--- src/rtl/arm1_param_core.sv ---
// -----------------------------------------------------------------------------
// arm1_param_core
//
// Parametrised ARM1-style multicycle accumulator processor. The datapath,
// control FSM and unified memory all live in this one block.
//
// Every instruction walks FETCH -> DECODE -> EXEC -> FETCH, so it takes exactly
// 3 cycles. HLT is the exception: it is caught in DECODE and parks the core
// in HALT until the next reset.
//
// Instruction word layout:
//   opcode = word[DATA_W-1 -: 4]
//   addr   = word[ADDR_W-1:0]
//   Any bits in between are ignored.
//
// Parameters:
//   DATA_W : datapath and memory word width. Must be >= ADDR_W + 4 so that
//            the opcode and address fields do not overlap.
//   ADDR_W : address width. Memory depth is 2**ADDR_W words.
//
// Optional feature:
//   ARM1_IMM_EN. When this macro is defined, two immediate opcodes exist:
//     0x5 LDI  : AC <= zero-extended addr (flags kept)
//     0x6 ADDI : AC <= AC + zero-extended addr (flags as for ADD)
//   When it is undefined, 0x5 and 0x6 behave as NOPs.
//
// Ports:
//   clk        : system clock; all state updates on the rising edge
//   reset      : synchronous, active-high reset
//   prog_we    : program-port write enable; honoured only while reset=1
//   prog_addr  : program-port word address
//   prog_data  : program-port write data
//   pc_out     : current PC
//   ac_out     : accumulator
//   b_out      : B register
//   o_out      : output register
//   o_valid    : one-cycle pulse, in the cycle after O is written
//   flags      : {Z,N,C,V}
//   halted     : core is in the HALT state
//   instr_done : one-cycle pulse after the EXEC of each retired instruction
//
// Strobe semantics: o_valid and instr_done are registered single-cycle
// pulses. There is no ready/back-pressure. A consumer must capture o_out in
// the cycle o_valid is high; o_out then holds its value until the next OUT.
// -----------------------------------------------------------------------------
module arm1_param_core #(
  parameter int DATA_W = 8,
  parameter int ADDR_W = 4
) (
  input  logic              clk,
  input  logic              reset,
  input  logic              prog_we,
  input  logic [ADDR_W-1:0] prog_addr,
  input  logic [DATA_W-1:0] prog_data,
  output logic [ADDR_W-1:0] pc_out,
  output logic [DATA_W-1:0] ac_out,
  output logic [DATA_W-1:0] b_out,
  output logic [DATA_W-1:0] o_out,
  output logic              o_valid,
  output logic [3:0]        flags,
  output logic              halted,
  output logic              instr_done
);

  localparam int DEPTH = 1 << ADDR_W;
  localparam int MSB   = DATA_W - 1;

  localparam logic [3:0] OP_ADD  = 4'h0;
  localparam logic [3:0] OP_SUB  = 4'h1;
  localparam logic [3:0] OP_AND  = 4'h2;
  localparam logic [3:0] OP_OR   = 4'h3;
  localparam logic [3:0] OP_XOR  = 4'h4;
  localparam logic [3:0] OP_LDI  = 4'h5;
  localparam logic [3:0] OP_ADDI = 4'h6;
  localparam logic [3:0] OP_HLT  = 4'h7;
  localparam logic [3:0] OP_JMP  = 4'h8;
  localparam logic [3:0] OP_JZ   = 4'h9;
  localparam logic [3:0] OP_JN   = 4'hA;
  localparam logic [3:0] OP_LDA  = 4'hC;
  localparam logic [3:0] OP_LDB  = 4'hD;
  localparam logic [3:0] OP_STA  = 4'hE;
  localparam logic [3:0] OP_OUT  = 4'hF;

  typedef enum logic [1:0] {
    S_FETCH  = 2'd0,
    S_DECODE = 2'd1,
    S_EXEC   = 2'd2,
    S_HALT   = 2'd3
  } state_t;

  // Current FSM state. It is kept as a named signal so that checkers can
  // bind to it.
  state_t state;

  logic [DATA_W-1:0] mem [DEPTH];
  logic [3:0]        ir_op;
  logic [ADDR_W-1:0] ir_addr;
  logic [ADDR_W-1:0] pc;
  logic [DATA_W-1:0] ac;
  logic [DATA_W-1:0] b;

  // EXEC-stage results, computed combinationally from IR, AC, B and memory.
  logic [DATA_W:0]   sum;
  logic [DATA_W:0]   diff;
  logic [DATA_W-1:0] add_opnd;
  logic [DATA_W-1:0] res;
  logic [DATA_W-1:0] ac_nxt;
  logic              ac_we;
  logic              flag_we;
  logic              c_nxt;
  logic              v_nxt;
  logic [DATA_W-1:0] mem_at_addr;
  logic [DATA_W-1:0] addr_zext;

  assign mem_at_addr = mem[ir_addr];
  assign addr_zext   = {{(DATA_W-ADDR_W){1'b0}}, ir_addr};

`ifdef ARM1_IMM_EN
  assign add_opnd = (ir_op == OP_ADDI) ? addr_zext : b;
`else
  assign add_opnd = b;
`endif

  always_comb begin
    sum     = {1'b0, ac} + {1'b0, add_opnd};
    diff    = {1'b0, ac} - {1'b0, b};
    res     = '0;
    ac_nxt  = ac;
    ac_we   = 1'b0;
    flag_we = 1'b0;
    c_nxt   = 1'b0;
    v_nxt   = 1'b0;
    case (ir_op)
      OP_ADD: begin
        res     = sum[MSB:0];
        c_nxt   = sum[DATA_W];
        // Signed overflow: both operands share a sign that the result lacks.
        v_nxt   = (ac[MSB] == add_opnd[MSB]) && (res[MSB] != ac[MSB]);
        ac_nxt  = res;
        ac_we   = 1'b1;
        flag_we = 1'b1;
      end
      OP_SUB: begin
        res     = diff[MSB:0];
        // The borrow is the top bit of the widened difference.
        // Carry means "no borrow", i.e. AC >= B unsigned.
        c_nxt   = ~diff[DATA_W];
        v_nxt   = (ac[MSB] != b[MSB]) && (res[MSB] != ac[MSB]);
        ac_nxt  = res;
        ac_we   = 1'b1;
        flag_we = 1'b1;
      end
      OP_AND: begin
        res     = ac & b;
        ac_nxt  = res;
        ac_we   = 1'b1;
        flag_we = 1'b1;
      end
      OP_OR: begin
        res     = ac | b;
        ac_nxt  = res;
        ac_we   = 1'b1;
        flag_we = 1'b1;
      end
      OP_XOR: begin
        res     = ac ^ b;
        ac_nxt  = res;
        ac_we   = 1'b1;
        flag_we = 1'b1;
      end
`ifdef ARM1_IMM_EN
      OP_LDI: begin
        ac_nxt = addr_zext;
        ac_we  = 1'b1;
      end
      OP_ADDI: begin
        res     = sum[MSB:0];
        c_nxt   = sum[DATA_W];
        v_nxt   = (ac[MSB] == add_opnd[MSB]) && (res[MSB] != ac[MSB]);
        ac_nxt  = res;
        ac_we   = 1'b1;
        flag_we = 1'b1;
      end
`endif
      OP_LDA: begin
        ac_nxt = mem_at_addr;
        ac_we  = 1'b1;
      end
      default: begin
      end
    endcase
  end

  // Control FSM and architectural registers.
  always_ff @(posedge clk) begin
    if (reset) begin
      state      <= S_FETCH;
      pc         <= '0;
      ac         <= '0;
      b          <= '0;
      o_out      <= '0;
      o_valid    <= 1'b0;
      flags      <= 4'b0000;
      halted     <= 1'b0;
      instr_done <= 1'b0;
      ir_op      <= 4'h0;
      ir_addr    <= '0;
    end else begin
      o_valid    <= 1'b0;
      instr_done <= 1'b0;
      case (state)
        S_FETCH: begin
          ir_op   <= mem[pc][DATA_W-1 -: 4];
          ir_addr <= mem[pc][ADDR_W-1:0];
          pc      <= pc + 1'b1;  // wraps modulo 2**ADDR_W
          state   <= S_DECODE;
        end
        S_DECODE: begin
          if (ir_op == OP_HLT) begin
            state  <= S_HALT;
            halted <= 1'b1;
          end else begin
            state <= S_EXEC;
          end
        end
        S_EXEC: begin
          state      <= S_FETCH;
          instr_done <= 1'b1;
          if (ac_we) ac <= ac_nxt;
          if (flag_we) flags <= {(res == '0), res[MSB], c_nxt, v_nxt};
          case (ir_op)
            OP_JMP: pc <= ir_addr;
            // Jumps test the flags as they stand entering EXEC.
            OP_JZ:  if (flags[3]) pc <= ir_addr;
            OP_JN:  if (flags[2]) pc <= ir_addr;
            OP_LDB: b <= mem_at_addr;
            OP_OUT: begin
              o_out   <= ac;
              o_valid <= 1'b1;
            end
            default: begin
            end
          endcase
        end
        S_HALT: begin
          halted <= 1'b1;
        end
        default: begin
          state <= S_FETCH;
        end
      endcase
    end
  end

  // Unified memory. There is no reset of its contents.
  // The program port is live only while in reset. A reset during an STA
  // EXEC cycle suppresses that store. A store completes before the next
  // FETCH, so self-modifying code sees the new value.
  always_ff @(posedge clk) begin
    if (reset) begin
      if (prog_we) mem[prog_addr] <= prog_data;
    end else if (state == S_EXEC && ir_op == OP_STA) begin
      mem[ir_addr] <= ac;
    end
  end

  assign pc_out = pc;
  assign ac_out = ac;
  assign b_out  = b;

endmodule

--- config.mk ---
export PLATFORM = ihp-sg13g2
export DESIGN_NAME = arm1_param_core
export DESIGN_NICKNAME = d
export VERILOG_FILES = /design/src/rtl/arm1_param_core.sv
export SDC_FILE = /design/constraint.sdc
export NUM_CORES = 1
export LEC_CHECK = 0
export BUFFER_PORTS_ARGS = -buffer_cell sg13g2_buf_2
export CAP_MARGIN = 15
export CORE_AREA = 18 18 194 241
export DETAILED_ROUTE_END_ITERATION = 16
export DIE_AREA = 0 0 212 259
export PLACE_DENSITY_LB_ADDON = 0.08
export SYNTH_ARGS = -nofsm -noshare
export SYNTH_HDL_FRONTEND = slang
export SYNTH_SLANG_ARGS = --single-unit
--- constraint.sdc ---
create_clock -name clk -period 2.1 [get_ports clk]
set_input_delay 0.21 -clock clk [delete_from_list [all_inputs] [get_ports clk]]
set_output_delay 0.21 -clock clk [all_outputs]
set_load 0.05 [all_outputs]
**After elaboration in Yosys (flattened, before gate mapping)**

Memory sizes are Yosys's and may differ from the RTL's. A register that Yosys moved wholly into a read port is not among the register bits.
Index checks and enable logic that the tools add are counted.

- Bits in registers: 37
- RAM bits: 128
- Input port bits: 15
- Output and inout port bits: 35
- Logic and storage cells: 86
- Memories: 1

- $add $sub $neg: 3
- Equal/unequal tests: 23
- Muxes and demuxes: 25
- Bitwise gates (word level): 5
- Reduce and logical (&&, ||, !) cells: 20

Memories:

| name | words | bits a word | read ports | clocked after memory_dff | wr ports | RTL line | source |
|---|---|---|---|---|---|---|---|
| mem | 16 | 8 | 2 | 1 | 1 | 95 | `logic [DATA_W-1:0] mem [DEPTH];` |

Operators by type and width:

| operator | count |
|---|---|
| case mux 8 bit (6 select lines) | 1 |
| case mux 8 bit (5 select lines) | 1 |
| == test 4 bit (second input constant) | 7 |
| two-way mux 1 bit | 13 |
| two-way mux 4 bit | 3 |
| case mux 4 bit (3 select lines) | 1 |
| adder 8 x 8 -> 9 bit | 1 |
| subtractor 8 x 8 -> 9 bit | 1 |
| bitwise AND 8 bit | 1 |
| == test 4 x 2 -> 1 bit (second input constant) | 2 |
| == test 4 x 3 -> 1 bit (second input constant) | 2 |
| logical NOT 8 bit | 1 |
| two-way mux 8 bit | 1 |
| OR 8 bit | 1 |
| case mux 4 bit (2 select lines) | 1 |
| AND reduction 2 bit | 4 |
| OR reduction 8 bit | 1 |
| XOR 8 bit | 1 |
| != test 3 bit (second input constant) | 2 |
| case mux 1 bit (2 select lines) | 3 |
| case mux 2 bit (3 select lines) | 1 |
| nonzero test 6 bit | 1 |
| OR reduction 6 bit | 1 |
| OR reduction 5 bit | 1 |
| 17 further kinds | 24 |

**Depth between registers and ports, before layout**

Gate-level depths: netlist (run 1).

- Depth in word-level cells: 7
- Depth in mapped cells: 11
- Mapped depth without buffers: 8

**Worst setup path before layout (run 1)**

No wires, ideal clock.

- Path kind: register -> register
- Start: register b[0] (netlist: b_out[0])
- End: register flags[3]
- Setup time: 0.129 ns
- Arrival time: 1.514 ns
- Data required time: 1.971 ns
- Slack: 0.457 ns
- Stages on the path, launching flop included: 12
- Path buffers: 3
- Period minus slack after synthesis: 1.643 ns
- Cells stage by stage: dfrbpq_1 > buf_8 > nor2b_2 > a221oi_1 > buf_2 > o21ai_1 > o21ai_1 > buf_4 > a21o_1 > and4_1 > nand4_1 > o21ai_1

- Longest elaborated chain between the ends: 3
- Elaborated cells on any way between the ends: 7
- Those cells by class: add/sub: 2; mux: 1; bitwise: 3; reduce/logical: 1

RTL lines:

| element | RTL line | source |
|---|---|---|
| start: declaration | 100 | `logic [DATA_W-1:0] b;` |
| start signal: assignment | 236 | `OP_LDB: b <= mem_at_addr;` |
| subtractor 8 x 8 -> 9 bit (tied with other cells) | 126 | `diff = {1'b0, ac} - {1'b0, b};` |
| case mux 8 bit (5 select lines) * | 133 | `case (ir_op)` |
| logical NOT 8 bit * | 230 | `if (flag_we) flags <= {(res == '0), res[MSB], c_nxt, v_nxt};` |
| end signal: assignment | 230 |  |
| end: declaration | 60 | `output logic [3:0] flags,` |

Every way passes the cells marked *; elsewhere a longest branch is shown, timed or not.
A chain may end at the register's enable or synchronous reset.

**Worst setup path after layout (run 1)**

- Start: register b[2] (netlist: b_out[2])
- End: register flags[3]

Same word-level chain as after synthesis.

==> results of run 1 <==
-- synth_stat cells, types with 7 or more instances --
| library cell | number |
|---|---|
| nor2b_1 | 18 |
| xnor2_1 | 11 |
| dfrbpq_1 | 173 |
| nand4_1 | 7 |
| nor4_1 | 8 |
| mux4_1 | 80 |
| buf_1 | 43 |
| o21ai_1 | 48 |
| or2_1 | 10 |
| a221oi_1 | 19 |
| a22oi_1 | 11 |
| nor2_1 | 59 |
| nand3_1 | 13 |
| buf_2 | 46 |
| buf_4 | 7 |
| nor3_1 | 12 |
| a21oi_1 | 53 |
| inv_1 | 26 |
| a21o_1 | 14 |
| mux2_1 | 140 |
| nand2_1 | 70 |
| nand2b_1 | 21 |
| and2_1 | 15 |
-- flip-flops by register name (all words and copies together) (netlist names) --
register and count:
halted 1, state 2, ac_out 8, mem 128, ir_addr 4, o_valid 1
instr_done 1, b_out 8, pc_out 4, o_out 8, flags 4, ir_op 4
-- timing repair --
item,CTS,global route
gates resized for setup,0,1
endpoints found under the setup margin,0,2
setup buffers,0,0
hold endpoints to repair,0,0
-- stage by stage --
| stage | power [mW] | worst slack [ps] | utilization | std cells | cell area (µm²) |
|---|---|---|---|---|---|
| 2_1_floorplan | 6.69 | 457 | - | 1108 | 20300 |
| 3_3_place_gp | 7.11 | 200 | 0.540 | 1182 | 20800 |
| 3_5_place_dp | 7.13 | 192 | 0.540 | 1182 | 20800 |
| 4_1_cts | 10.5 | 170 | 0.581 | 1244 | 22400 |
| 5_1_grt | 10.8 | 54.7 | 0.581 | 1244 | 22400 |
| 6_report | 10.5 | 257 | 0.581 | 1244 | 22400 |
-- metal layers --
| metal | global-route usage | vias to the layer above | share of wire |
|---|---|---|---|
| Metal1 | - | 4069 | - |
| Metal2 | 0.279 | 3853 | 0.56 |
| Metal3 | 0.140 | 256 | 0.39 |
| Metal4 | 0.00179 | 0 | 0.047 |
| Metal5 | 0 | - | 0 |
-- area by class of cell --
class | instances | area [µm²]
sequential | 173 | 8480
timing repair buffer | 176 | 1440
clock inverter | 13 | 70.8
multi-input combinational | 634 | 9490
clock buffer | 49 | 1500
fill | 2040 | 16100
tie | 173 | 1260
inverter | 26 | 142
-- worst max-delay path by stage --
stage,start,endpoint,depth (start not counted)
floorplan,b_out[0],flags[3],11
global placement,ac_out[2],flags[3],8
detailed placement,ac_out[2],flags[0],10
CTS,ac_out[2],flags[0],10
global route,ac_out[2],ac_out[7],10
finish,b_out[2],flags[3],9
-- kinds of logic (layout without fill, tap and decap cells) --
logic type             count (synthesis)  count (layout)  share of synthesized area
AND/OR/NAND/NOR                      255             255                      0.116
multiplexers                         220             220                      0.293
flip-flops                           173             173                      0.444
AO/OA/AOI/OAI                        145             145                     0.0780
buffers and inverters                128             264                     0.0584
XOR/XNOR                              14              14                     0.0106
other                                  1             173                   0.000380
-- power breakdown --
group	switching, mW	internal, mW	total [mW]
registers	0.299	5.15	5.45
clock network	1.10	2.28	3.38
logic	0.714	0.943	1.66
total	2.11	8.37	10.5
-- critical path, cell delays in order, from the launching register on --
cell and delay (ps):
dfrbpq_1 230, buf_1 190, inv_1 60, a221oi_1 340, nor4_1 110, a221oi_1 140, and3_1 170, and4_1 170
nand4_1 180, o21ai_1 120
-- cells in the final DEF, fill, tap and decap left out, types with 21 or more instances in the layout --
cell type / instances
inv_1: 39
mux2_1: 140
buf_1: 111
nand2_1: 70
a21oi_1: 53
nand2b_1: 21
o21ai_1: 48
buf_2: 59
mux4_1: 80
tiehi: 173
nor2_1: 59
buf_8: 34
dfrbpq_1: 173
==> run_results.csv, run 1 <==
group,metric,value,unit
drt,vias,8178,
die,core-area,38500,µm²
finish,antenna-diode-count,0,
worst_setup_path,cp.arrival,2080,ps
synthesis,synthCells,936,
power,p_leak,1130,nW
sta,hold_viol,0,
worst_setup_path,reg2regPathDepth,9,
clocking,cts_tree,"done",
drt,wl_metal2,22900,µm
drt,first_pass_iters,5,
synthesis,synthTopCellsByArea,"dfrbpq_1 44%, mux4_1 16%, mux2_1 13%",
drt,metal4_wirelength,1950,µm
sta,worst_pin_slew,563,ps
finish,drive_gt1_frac,0.0981,
synthesis,synth_top_area_frac,0.444,
placed_design,dp_hpwl,31800,µm
power,ir_drop,9.06,mV
worst_setup_path,required,2340,ps
worst_setup_path,reg2reg_to,"flags[3]",
placed_design,io_buffers,49,
clocking,cts.sinks,173,
grt,grt_pass1_wl,61500,µm
clocking,clk_pin_slew_worst_paths,30,ps
drt,metal3_wirelength,16200,µm
finish,nets,1248,
drt,post-route-drc-count,0,
min_path,whs_endpoint,"mem[12][7]",
power,cellPowerDensity,468,nW/µm²
sta,clock_skew,7.59,ps
synthesis,synth.distinct_cells,35,
run,maxCapViolations,0,
die,die-area,54900,µm²
clocking,cts_made_buffers,49,
synthesis,synth_seq_cells,173,
die,row_count,58,
die,pin_count,50,
clocking,postCtsHoldBufs,0,
clocking,cts_max_level,5,
drt,wirelength,41000,µm
drt,final_antenna_net_count,0,
drt,wire_per_inst,33.0,µm
drt,drtIter0Drc,538,
worst_setup_path,critPathMaxFanout,8,
sta,rsz0062_at_grt,"no",
worst_setup_path,criticalPathCategory,"register to register",
die,start_util,0.496,
status,violations,"max-fanout violations",
grt,grt_pass1_vias,8152,
die,tapcell.inserted,0,
worst_setup_path,reg2reg_from,"b_out[2]",
status,outcome,"finished, violations left",
sta,timing.hold.ws,164,ps
grt,grt_overflow,0,
grt,antenna_found_initial,0,
synthesis,synth_seq_area_share,0.444,
sta,slew_viol_final,0,
synthesis,yosys_warnings,1,
clocking,cts_max_path_buffers,3,
die,die_y,259,µm
min_path,min_from,"prog_data[7]",
sta,drv_fanout,1,
min_path,worstHoldPathCells,3,
placed_design,gp_congestion,0.441,
sta,post-route-period-util,0.878,
synthesis,syn_area,19100,µm²
worst_setup_path,reg2reg_setup_slack,260,ps
sta,finalSetupViolCount,0,
synthesis,yosysTopAreaCell,"dfrbpq_1",
die,fp.dieW,212,µm
sta,fmaxAchievable,0.543,GHz
min_path,hp-class,"input pin to register",
finish,area_delta_synth_final,17.2,%
clocking,insertion_delay,370,ps
sta,fin_setup_tns,0,ps
drt,via_per_inst,6.57,
sta,slew_headroom,0.776,
grt,grt_start_max_net_pins,17,
sta,period_minus_slack,1840,ps
clocking,cts_root_buf,"buf_8",
grt,track_usage,0.101,
worst_setup_path,startpoint_type,"register",
synthesis,ys.flop_type,"dfrbpq_1",
worst_setup_path,crit_path_end_kind,"register",
synthesis,syn_area_per_cell,20.4,µm²
No activity file was read; power rests on OpenSTA's default activity.
==> inputs of run 2 (changes only) <==
Clock period 2.1 ns to 1.95 ns, I/O delays scaled along.
==> run 2 against run 1 <==
- the flow still finishes with violations (max-fanout violations)
- clock-buffer cell count unchanged
- sequential cell count unchanged
- combinational power increased by 7%
- routed wire length increased by 0.70%
- clock power increased by 7.4%
- critical path type unchanged
- critical endpoint is now flags[1]
- largest power group unchanged
==> run_results.csv, run 2 (synthesis results as in run 1) <==
group,metric,value,unit
status,outcome,"finished, violations left",
sta,slew_headroom,0.838,
grt,track_usage,0.101,
sta,post-route-period-util,0.919,
finish,layout_common_cells,"173 x dfrbpq_1, 173 x tiehi, 140 x mux2_1",
clocking,cts_made_buffers,49,
worst_setup_path,startpoint_type,"register",
power,power_frac_comb,0.158,
drt,post-route-drc-count,0,
worst_setup_path,path_common_cell,"a221oi_1",
drt,wire_per_inst,33.0,µm
grt,grt_pass1_vias,8071,
power,switching_share,0.203,
drt,vias,8189,
power,switchingPower,2.29,mW
sta,worst_pin_slew,407,ps
worst_setup_path,crit_path_end_kind,"register",
worst_setup_path,worstPathCellList,"a22oi_1 > nor2_1 > a221oi_1 > or3_1 > a221oi_1 > buf_1 > o21ai_1 > and3_1 > a221oi_1",
grt,grt_overflow,0,
clocking,cts_max_path_buffers,3,
power,pwr-share-seq,0.521,
grt,antenna_found_initial,0,
grt,grt_pass1_wl,61200,µm
sta,fmaxAchievable,0.558,GHz
power,ir_drop,7.78,mV
sta,fin_setup_tns,0,ps
sta,slew_viol_final,0,
clocking,cts_tree,"done",
clocking,clk_pin_slew_worst_paths,30,ps
drt,via_per_inst,6.55,
die,row_count,58,
drt,metal3_wirelength,16600,µm
finish,drive_gt1_frac,0.107,
finish,antenna-diode-count,0,
power,total_power,11.3,mW
drt,drtIter0Drc,476,
placed_design,io_buffers,49,
drt,first_pass_iters,5,
die,tapcell.inserted,0,
worst_setup_path,cp.arrival,2020,ps
clocking,insertion_delay,370,ps
min_path,hp-class,"input pin to register",
die,fp.dieW,212,µm
placed_design,gp_congestion,0.447,
drt,metal4_wirelength,1950,µm
worst_setup_path,criticalPathCategory,"register to register",
finish,final_util,0.583,
worst_setup_path,reg2reg_from,"b_out[1]",
finish,top_register,"mem",
placed_design,dp_hpwl,32000,µm
worst_setup_path,max_stage_delay,280,ps
sta,finalSetupViolCount,0,
worst_setup_path,required,2180,ps
status,violations,"max-fanout violations",
sta,drv_fanout,1,
sta,rsz0062_at_grt,"no",
clocking,cts_root_buf,"buf_8",
die,die-area,54900,µm²
finish,area_delta_synth_final,17.6,%
min_path,min_from,"reset",
finish,nets,1254,
clocking,cts.sinks,173,
sta,hold_viol,0,
power,p_clk_frac,0.322,
drt,wirelength,41300,µm
power,p_int,9.01,mW
finish,largest_reg_flops,128,
worst_setup_path,critPathMaxFanout,8,
clocking,cts_max_level,5,
power,p_leak,1130,nW
run,maxCapViolations,0,
sta,clock_skew,8.71,ps
drt,wl_metal2,22800,µm
die,pin_count,50,
worst_setup_path,crit_slowest_cell,"dfrbpq_1",
power,cellPowerDensity,504,nW/µm²
worst_setup_path,cp-startpoint,"b_out[1]",
die,start_util,0.496,
die,core-area,38500,µm²
grt,grt_start_max_net_pins,17,
drt,final_antenna_net_count,0,
sta,period_minus_slack,1790,ps
die,die_y,259,µm
run 2: changes by cell type in the layout (fill, tap and decap cells not counted):
cell,previous run,this run
nor4_2,2,4
nor4_1,8,6
buf_2,59,72
buf_1,111,107
buf_4,5,2
run 2: power groups by stage:
stage	Clock, mW	Sequential (mW)	Combinational (mW)
global placement	0	5.92	1.76
finish	3.63	5.88	1.78
global route	3.84	5.94	1.91
detailed placement	0	5.92	1.77
CTS	3.67	5.89	1.78
floorplan	0	5.79	1.42
run 2: worst max-delay path: cells and delay by family (launching register included):
kind / cells / cell delay, ps
AO/OA/AOI/OAI: 5 / 730
buffers and inverters: 1 / 170
flip-flops: 1 / 280
AND/OR/NAND/NOR: 3 / 470
run 2: stage by stage:
| step | instances | worst slack, ps | area [µm²] | hold slack, ps |
|---|---|---|---|---|
| after CTS | 1247 | 61.0 | 22400 | 163 |
| after global routing | 1250 | 27.6 | 22400 | 167 |
| after floorplan | 1108 | 307 | 20300 | 308 |
| after global placement | 1184 | 14.1 | 20800 | 289 |
| after detailed placement | 1184 | -21.6 | 20800 | 285 |
| final | 1250 | 159 | 22400 | 182 |
run 2: final timing paths:
check / end / slack (ps) / cells after the start
max: flags[1] / 160 / 9
min: b_out[5] / 180 / 3
max reg2reg: flags[1] / 160 / 9
min reg2reg: halted / 280 / 2
run 2: timing repair:
item	4_1_cts	5_1_grt
setup buffers	1	3
endpoints found under the setup margin	2	23
pin swaps	1	2
resized for setup	0	3
hold buffers	0	0
run 2: per-layer routing:
| layer | vias to the layer above | part of all wire | GRT usage |
|---|---|---|---|
| Metal4 | 2 | 0.047 | 0.00237 |
| Metal5 | - | 0.00022 | 0 |
| Metal1 | 4065 | - | - |
| Metal3 | 253 | 0.40 | 0.142 |
| Metal2 | 3869 | 0.55 | 0.275 |
run 2: cell type report:
class / instances / area (µm²)
clock buffer: 49 / 1500
clock inverter: 13 / 70.8
tie: 173 / 1260
sequential: 173 / 8480
fill: 2044 / 16100
timing repair buffer: 182 / 1480
inverter: 26 / 142
multi-input combinational: 634 / 9510
==> inputs of run 3 (changes only) <==
Settings changed: CELL_PAD_IN_SITES_DETAIL_PLACEMENT from default to 0, CELL_PAD_IN_SITES_GLOBAL_PLACEMENT from default to 1.
==> run 3 against run 2 <==
- the flow still finishes with violations (max-fanout violations)
- critical path type unchanged
- die area unchanged
- non-clock buffer count down 12
- register-to-register slack worse by 40 ps
- critical path depth down 1
- largest cell class unchanged
- clock skew down 2.6 ps
- maximum frequency down 2.1%
==> run_results.csv, run 3 (synthesis results as in run 1) <==
group,metric,value,unit
status,outcome,"finished, violations left",
status,violations,"max-fanout violations",
drt,final_antenna_net_count,0,
sta,post-route-period-util,0.939,
worst_setup_path,startpoint_type,"register",
clocking,cts_max_path_buffers,3,
placed_design,gp_congestion,0.468,
drt,post-route-drc-count,0,
grt,metal3_usage,0.140,
sta,period_minus_slack,1830,ps
drt,first_pass_iters,4,
power,p_leak,1140,nW
finish,area_delta_synth_final,17.2,%
die,die_y,259,µm
worst_setup_path,path_common_cell,"a221oi_1",
placed_design,place_ws,70.7,ps
die,row_count,58,
worst_setup_path,criticalPathCategory,"register to register",
drt,wire_per_inst,32.9,µm
clocking,cts_root_buf,"buf_8",
worst_setup_path,crit_family,"compound AO/OA/AOI/OAI gates",
sta,fin_ws,120,ps
sta,finalSetupViolCount,0,
sta,slew_headroom,0.815,
worst_setup_path,max_stage_delay,320,ps
worst_setup_path,reg2reg_from,"ac_out[1]",
clocking,insertion_delay,370,ps
drt,via_per_inst,6.50,
grt,grt_start_max_net_pins,17,
min_path,min_from,"prog_data[1]",
worst_setup_path,cp.arrival,2060,ps
worst_setup_path,crit_slowest_cell,"a221oi_1",
power,ir_drop,6.09,mV
finish,top_register,"mem",
finish,antenna-diode-count,0,
die,die-area,54900,µm²
clocking,cts_made_buffers,49,
die,fp.dieW,212,µm
finish,layout_common_cells,"173 x dfrbpq_1, 173 x tiehi, 140 x mux2_1",
die,pin_count,50,
grt,antenna_found_initial,0,
finish,drive_gt1_frac,0.113,
grt,grt_pass1_vias,8071,
sta,drv_fanout,1,
grt,grt_pass1_wl,60800,µm
min_path,hp-class,"input pin to register",
sta,hold_viol,0,
finish,largest_reg_flops,128,
drt,vias,8042,
placed_design,placed_area,20800,µm²
worst_setup_path,crit_path_end_kind,"register",
run,maxCapViolations,0,
power,cellPowerDensity,507,nW/µm²
placed_design,place_inst,1175,
finish,final_cell_area,22400,µm²
clocking,cts_max_level,5,
placed_design,io_buffers,49,
sta,rsz0062_at_grt,"yes",
sta,fin_setup_tns,0,ps
drt,drtIter0Drc,591,
die,core-area,38500,µm²
finish,nets,1242,
grt,busiest_layer,"Metal2",
worst_setup_path,crit_buf_inv,0,
sta,worst_pin_slew,463,ps
clocking,cts.sinks,173,
clocking,clk_pin_slew_worst_paths,30,ps
sta,slew_viol_final,0,
grt,grtUsagemetal4,0.00343,
grt,grt_overflow,0,
finish,final_cells,1238,
sta,clock_skew,6.08,ps
clocking,cts_tree,"done",
worst_setup_path,cp-startpoint,"ac_out[1]",
worst_setup_path,required,2180,ps
sta,fmaxAchievable,0.546,GHz
die,tapcell.inserted,0,
grt,track_usage,0.0994,
worst_setup_path,critPathMaxFanout,8,
die,start_util,0.496,
power,total_power,11.3,mW
clocking,postCtsHoldBufs,0,
drt,wirelength,40800,µm
grt,grt_use_metal2,0.270,
placed_design,dp_hpwl,31800,µm
worst_setup_path,worstPathCellList,"a22oi_1 > nor2_1 > a221oi_1 > or3_1 > a221oi_1 > or4_1 > nand4_1 > o21ai_1",
## run 3: cell types whose count changed in the layout (fill, tap and decap cells not counted)
| cell | change |
|---|---|
| buf_2 | +2 |
| nand2b_1 | -3 |
| nor4_1 | +2 |
| nand2_2 | +1 |
| nand2b_2 | +3 |
| buf_1 | -15 |
| nor2_1 | -1 |
| nor4_2 | -2 |
| nand2_1 | -1 |
| buf_4 | +1 |
| nor2_2 | +1 |
## run 3: cell type report
cell class	count	area, µm²
fill	2031	16200
multi-input combinational	634	9510
sequential	173	8480
clock buffer	49	1500
timing repair buffer	170	1410
tie	173	1260
inverter	26	142
clock inverter	13	70.8
## run 3: metal layers
metal / routed length, µm / vias to the layer above / part of all wire
Metal4: 1840 / 0 / 0.045
Metal5: 0 / - / 0
Metal2: 22500 / 3762 / 0.55
Metal1: - / 4036 / -
Metal3: 16500 / 244 / 0.40
## run 3: metrics by stage
step / hold slack [ps] / util
finish: 180 / 0.581
floorplan: 308 / -
global placement: 286 / 0.539
global route: 174 / 0.581
detailed placement: 295 / 0.539
CTS: 172 / 0.580
## run 3: power breakdown
group          internal, mW  total [mW]  switching [mW]
sequential             5.54        5.87           0.325
combinational          1.01        1.80           0.789
clock                  2.45        3.67            1.21
total                  9.01        11.3            2.33
## run 3: worst paths after layout
path | endpoint | slack [ps] | depth (start not counted)
worst max-delay path | flags[3] | 120 | 8
worst min-delay path | mem[8][1] | 180 | 3
worst max register to register | flags[3] | 120 | 8
worst min register to register | o_out[0] | 300 | 2
## run 3: worst min-delay path, stage by stage
cell	delay, ps
buf_2	60
mux2_1	130
mux2_1	110
## run 3: what timing repair did
action | CTS | global route
gates resized for setup | 0 | 9
setup buffers | 0 | 1
endpoints found under the hold margin | 0 | 0
setup endpoints to repair | 0 | 53
